**src/rtl/fft_mag_sq.sv**
```systemverilog
`timescale 1ns/1ps
// Power-spectrum stage: |X|^2 = re^2 + im^2 per FFT bin, tagged with bin index, last flag and frame count.
// Optional MAGSQ_SCALE_EN: round-half-up right shift of the sum by SCALE inside the output stage.
module fft_mag_sq #(
  parameter int IN_W     = 24,
  parameter int N_POINTS = 128,
  parameter int IDX_W    = 7,
  parameter int SCALE    = 2
) (
  input  logic                i_clk,
  input  logic                i_rst_n,
  input  logic                i_sync,
  input  logic [IN_W-1:0]     i_re,
  input  logic [IN_W-1:0]     i_im,
  input  logic                i_data_valid,
  output logic                o_data_ready,
  output logic [2*IN_W-1:0]   o_data,
  output logic                o_data_valid,
  input  logic                i_data_ready,
  output logic [IDX_W-1:0]    o_index,
  output logic                o_last,
  output logic [1:0]          o_frame
);

  localparam int W = 2 * IN_W;
  localparam logic [IDX_W-1:0] LAST_IDX = IDX_W'(N_POINTS - 1);

  logic en;
  logic accept;

  assign en           = !o_data_valid || i_data_ready;
  assign o_data_ready = en;
  assign accept       = i_data_valid && en;

  // ---------------------------------------------------------------
  // Bin / frame counters
  // ---------------------------------------------------------------
  logic [IDX_W-1:0] idx_reg, idx_next, tag_idx;
  logic [1:0]       frame_reg, frame_next, tag_frame;
  logic             tag_last;

  always_comb begin
    // A sync coinciding with an accept tags that very sample as bin 0 of frame 0.
    tag_idx    = i_sync ? '0 : idx_reg;
    tag_frame  = i_sync ? '0 : frame_reg;
    tag_last   = (tag_idx == LAST_IDX);
    idx_next   = idx_reg;
    frame_next = frame_reg;
    if (accept) begin
      if (tag_last) begin
        idx_next   = '0;
        frame_next = tag_frame + 2'd1;
      end else begin
        idx_next   = tag_idx + 1'b1;
        frame_next = tag_frame;
      end
    end else if (i_sync) begin
      idx_next   = '0;
      frame_next = '0;
    end
  end

  always_ff @(posedge i_clk or negedge i_rst_n) begin
    if (!i_rst_n) begin
      idx_reg   <= '0;
      frame_reg <= '0;
    end else begin
      idx_reg   <= idx_next;
      frame_reg <= frame_next;
    end
  end

  // ---------------------------------------------------------------
  // Stage 1: squares
  // ---------------------------------------------------------------
  logic signed [W-1:0] re_ext, im_ext;
  logic signed [W-1:0] prod_re, prod_im;

  assign re_ext  = W'($signed(i_re));
  assign im_ext  = W'($signed(i_im));
  assign prod_re = re_ext * re_ext;
  assign prod_im = im_ext * im_ext;

  logic signed [W-1:0] sq_re_reg, sq_im_reg;
  logic [IDX_W-1:0]    s1_idx_reg;
  logic                s1_last_reg;
  logic [1:0]          s1_frame_reg;
  logic                v1_reg;

  always_ff @(posedge i_clk or negedge i_rst_n) begin
    if (!i_rst_n) begin
      v1_reg       <= 1'b0;
      sq_re_reg    <= '0;
      sq_im_reg    <= '0;
      s1_idx_reg   <= '0;
      s1_last_reg  <= 1'b0;
      s1_frame_reg <= '0;
    end else if (en) begin
      v1_reg <= accept;
      if (accept) begin
        sq_re_reg    <= prod_re;
        sq_im_reg    <= prod_im;
        s1_idx_reg   <= tag_idx;
        s1_last_reg  <= tag_last;
        s1_frame_reg <= tag_frame;
      end
    end
  end

  // ---------------------------------------------------------------
  // Stage 2: sum (and optional rounding shift)
  // ---------------------------------------------------------------
  // Squares are never negative, so each product's sign bit is dropped;
  // the largest sum, 2^(W-1), still fits W bits unsigned.
  logic [W-1:0] sum;
  logic [W-1:0] mag;

  assign sum = W'(sq_re_reg[W-2:0]) + W'(sq_im_reg[W-2:0]);

`ifdef MAGSQ_SCALE_EN
  localparam logic [W:0] RND = (SCALE > 0) ? ((W+1)'(1) << (SCALE - 1)) : '0;
  logic [W:0] rnd_sum;
  logic [W:0] shifted;

  assign rnd_sum = {1'b0, sum} + RND;
  assign shifted = rnd_sum >> SCALE;
  assign mag     = shifted[W-1:0];

  logic unused_bits;
  assign unused_bits = ^{sq_re_reg[W-1], sq_im_reg[W-1], shifted[W]};
`else
  localparam int unused_scale = SCALE;
  assign mag = sum;

  logic unused_bits;
  assign unused_bits = ^{sq_re_reg[W-1], sq_im_reg[W-1]};
`endif

  always_ff @(posedge i_clk or negedge i_rst_n) begin
    if (!i_rst_n) begin
      o_data_valid <= 1'b0;
      o_data       <= '0;
      o_index      <= '0;
      o_last       <= 1'b0;
      o_frame      <= '0;
    end else if (en) begin
      o_data_valid <= v1_reg;
      // Data and tags only move with a real sample; bubbles leave them untouched.
      if (v1_reg) begin
        o_data  <= mag;
        o_index <= s1_idx_reg;
        o_last  <= s1_last_reg;
        o_frame <= s1_frame_reg;
      end
    end
  end

endmodule

```
**config.mk**
```make
export PLATFORM = asap7
export DESIGN_NAME = fft_mag_sq
export DESIGN_NICKNAME = d
export VERILOG_FILES = /design/src/rtl/fft_mag_sq.sv
export SDC_FILE = /design/constraint.sdc
export NUM_CORES = 2
export LEC_CHECK = 0
export BUFFER_PORTS_ARGS = -buffer_cell BUFx2_ASAP7_75t_R
export CAP_MARGIN = 25
export CORE_ASPECT_RATIO = 1.1
export CORE_MARGIN = 2
export CORE_UTILIZATION = 35
export CORNER = BC
export CTS_CLUSTER_SIZE = 16
export DETAILED_ROUTE_END_ITERATION = 8
export GPL_ROUTABILITY_DRIVEN = 0
export GPL_TIMING_DRIVEN = 0
export PLACE_DENSITY = 0.55
export SLEW_MARGIN = 20
export SYNTH_ARGS = -nofsm -noshare
export SYNTH_HDL_FRONTEND = slang
export SYNTH_SLANG_ARGS = --single-unit
```
**constraint.sdc**
```tcl
# times in ps, capacitances in fF
create_clock -name i_clk -period 1120 [get_ports i_clk]
set_input_delay 112 -clock i_clk [delete_from_list [all_inputs] [get_ports i_clk]]
set_output_delay 112 -clock i_clk [all_outputs]
set_load 2 [all_outputs]
```
[Word-level counts from Yosys, hierarchy flattened]
Index checks and enable logic that the tools add are counted.
Word-level totals
  output and inout port bits: 60
  flip-flop bits (word level): 173
  bits of input ports: 53
Cells by class
  equal/unequal tests: 1
  multiply operators: 2
  mux-type cells: 6
  reduce and logical (&&, ||, !) cells: 5
  add/subtract/negate cells: 3
Operators by type and width (count)
  $mul A24 B24 Y47: 2
  $add A47 B47 Y48: 1
  $mux W7: 3
  $add A7 B1 Y7 const B: 1
  $eq A7 B7 Y1 const B: 1
  $mux W2: 3
  $reduce_and A2 Y1: 2
  $add A2 B1 Y2 const B: 1
  $logic_and A1 B1 Y1: 1
  $logic_not A1 Y1: 1
  $logic_or A1 B1 Y1: 1

[Depth between registers and ports, before layout]
  depth in word-level cells: 4
  depth in mapped cells: 32
  depth with buffers taken out: 28

[Worst setup path before layout]
Ideal clock, no wire load.
  path type: input to register
  from: input port i_im[23]
  to: register sq_im_reg[45]
  path buffers: 5
  slack: 284.2 ps
  cell stages on the path: 29
  required time: 1105.3 ps
  arrival: 821.1 ps
  cell sequence: BUFx2 -> BUFx2 -> BUFx2 -> BUFx2 -> BUFx2 -> AND2x2 -> FAx1 -> FAx1 -> FAx1 -> INVx1 -> FAx1 -> INVx1 -> FAx1 -> INVx1 -> FAx1 -> INVx1 -> FAx1 -> MAJx2 -> MAJx2 -> MAJx2 -> MAJx2 -> MAJx2 -> MAJx2 -> MAJx2 -> INVx1 -> AO21x1 -> AO21x1 -> XOR2x1 -> OA21x2
Between the ends
  word-level cells in the longest chain between the ends: 1
RTL lines
  start, declared: RTL line 14  | input logic [IN_W-1:0] i_im,
  $mul A24 B24 Y47: RTL line 82  | assign prod_im = im_ext * im_ext;
  end signal, assigned: RTL line 102  | sq_im_reg <= prod_im;
  end, declared: RTL line 84  | logic signed [W-1:0] sq_re_reg, sq_im_reg;
Every way passes these cells.
A chain may end at the register's enable or synchronous reset.

[Worst setup path in the final report]
Same ends and word-level chain as after synthesis.

==> results_dict.tcl <==
set metrics [dict create \
    worst_slack_ps 203 \
    die_y_um 49.7 \
    drt_first_pass_iters 4 \
    ff_latch_area_um2 64.8 \
    r2r-end "o_data[43]" \
    relSlewSlack_pct 45.9 \
    synth_area_leaders "FAx1, XNOR2x2, DFFASRHQNx1" \
    postSynthAreaPerCell_um2 0.118 \
    synth_most_common_cell "INVx1" \
    core_um2 1880 \
    setup.worst_path.end "sq_im_reg[45]" \
    hold_buffers 0 \
    critPathLaunchType "input pin" \
    drt_wl_total_um 16700 \
    m2Wirelength_um 6170 \
    yosys_warnings 1 \
    slowest_delay_ps 78 \
    dp_slack_ps 154 \
    maxCapViolations 0 \
    grt_pass1_wl_um 25100 \
    drtIter0Drc 970 \
    cts_tree "done" \
    slew_violations 0 \
    io_buffers 96 \
    cp-end-kind "register" \
    post_cts_resized 0 \
    crit_type "in2reg" \
    cts_sinks 171 \
    hold_path.class "reg2reg" \
    tns_ps 0 \
    clk_latency_ps 57 \
    rsz0062_at_grt "false" \
    ys_ff_latch 171 \
    path_max_fanout 10 \
    async_reset_ff_share_pct 100 \
    wl_m4_um 1170 \
    synthFlopType "DFFASRHQNx1" \
    postRouteAntennaNets 0 \
    grt_pass1_vias 42667 \
    layout-drive-gt1-share_pct 44.7 \
    synth_cell_type_count 40 \
    start_util_pct 35.4 \
    dpl.hpwl_um 14400 \
    status "finished, final reports clean" \
    cp.required_ps 1157 \
    fillCellCount 9604 \
    yosys-top-cells-count "INVx1, FAx1, AND2x2" \
    drc 0 \
    multi_input_area_um2 526 \
    synth_top_cell_by_area "FAx1" \
    dr_wl_m3_um 9110 \
    synth_top_area_share_pct 23.4 \
    postCtsSetupBuffers 0 \
    die_x_um 45.6 \
    r2r_cells 14 \
    rows 168 \
    regToRegSetupSlack_ps 746 \
    fin_nets 6762 \
    fin_area_um2 702 \
    grt_util_all_layers_pct 8.90 \
    clock-root-buffer "BUFx16f" \
    cts_buffer_depth 2 \
    largest_reg_flops 48 \
    cts_made_buffers 17 \
    grt_start_max_net_pins 68 \
    globalRoute.totalOverflow 0 \
    finalCriticalPeriod_ps 917 \
    dieArea_um2 2270 \
    finalHoldViolations 0 \
    num_antenna_cells 0 \
    fmax_ghz 1.09 \
    vias_per_cell 7.02 \
    cp_slowest_cell "FAx1" \
    finalCritPeriodShare_pct 81.9 \
    tightest_slew_ps 173 \
    clock_skew_ps 7.79 \
    startpoint "i_im[23]" \
    dpl_cell_area_um2 693 \
    area_growth_pct 5.58 \
    worstReg2RegStart "sq_re_reg[2]" \
    synthCells 5658 \
    syn_area_um2 665 \
    path_clk_slew_ps 11 \
    final_core_util_pct 37.3 \
    h-tree-depth 4 \
    wl_per_cell_um 2.63 \
    synth-seq-area-share_pct 9.74 \
    num_io_pins 113 \
    arrival_ps 954 \
    setup_viol 0 \
    vias 44796 \
]
[cells in the final DEF (no fill, tap or decap), types with 63 or more instances in the layout]
cell type	netlist	routed
OR2x2	125	125
AND2x2	639	639
OR3x1	63	63
XOR2x2	271	271
DFFASRHQNx1	171	171
TIEHIx1	1	172
NAND2x1	313	313
MAJx2	394	394
INVx1	1338	1338
AO21x1	125	125
XNOR2x2	612	612
BUFx2	206	301
NOR2x1	137	137
OA21x2	242	242
FAx1	763	763
[worst max-delay path, delay by kind of cell]
family,cells,cell delay [ps]
simple gates,1,25
fa+ha+maj,14,503
buf+inv,10,231
compound gates,3,44
xor+xnor,1,19
[per-stage QoR]
| step | cells | hold slack (ps) |
|---|---|---|
| 5_1_grt | 6380 | 40.1 |
| 3_3_place_gp | 6346 | 38.6 |
| 6_report | 6380 | 39.3 |
| 3_5_place_dp | 6348 | 38.8 |
| 2_1_floorplan | 5829 | 36.9 |
| 4_1_cts | 6380 | 39.6 |
[cells by family after synthesis]
| logic type | share of synthesized area [%] |
|---|---|
| AO/OA/AOI/OAI | 8.51 |
| AND/OR/NAND/NOR | 18.0 |
| flip-flops | 9.74 |
| buffers and inverters | 11.1 |
| XOR/XNOR | 21.4 |
| other | 0.00658 |
| adder cells (fa/ha/maj) | 31.2 |
[final cells by class]
cell class,count,area share [%]
clock buffers,23,1.22
flip-flops and latches,171,9.23
plain buffers,210,2.21
inverters,1338,8.33
well taps,421,1.75
clock inverters,9,0.152
multi-input cells,3938,74.9
repair buffers,98,1.09
tie cells,172,1.07
[worst min path at each step]
stage                              from             to  slack (ps)  cells after the start
after floorplan               o_data[1]      o_data[1]          37                      1
after global placement        o_data[1]      o_data[1]          39                      1
after detailed placement      o_data[1]      o_data[1]          39                      1
after CTS                     o_data[1]      o_data[1]          40                      1
after global routing      s1_idx_reg[2]  s1_idx_reg[2]          40                      1
final                         o_data[1]      o_data[1]          39                      1
[routing by layer]
| layer | GRT usage (%) | share of wire, % |
|---|---|---|
| M5 | 1.21 | 1.9 |
| M2 | 20.1 | 37 |
| M6 | 0 | 0 |
| M7 | 0 | 0 |
| M4 | 1.37 | 7.0 |
| M3 | 20.0 | 54 |
Power is not shown: default switching activity piles up to over one toggle a cycle in this logic, so the estimate is an artifact.
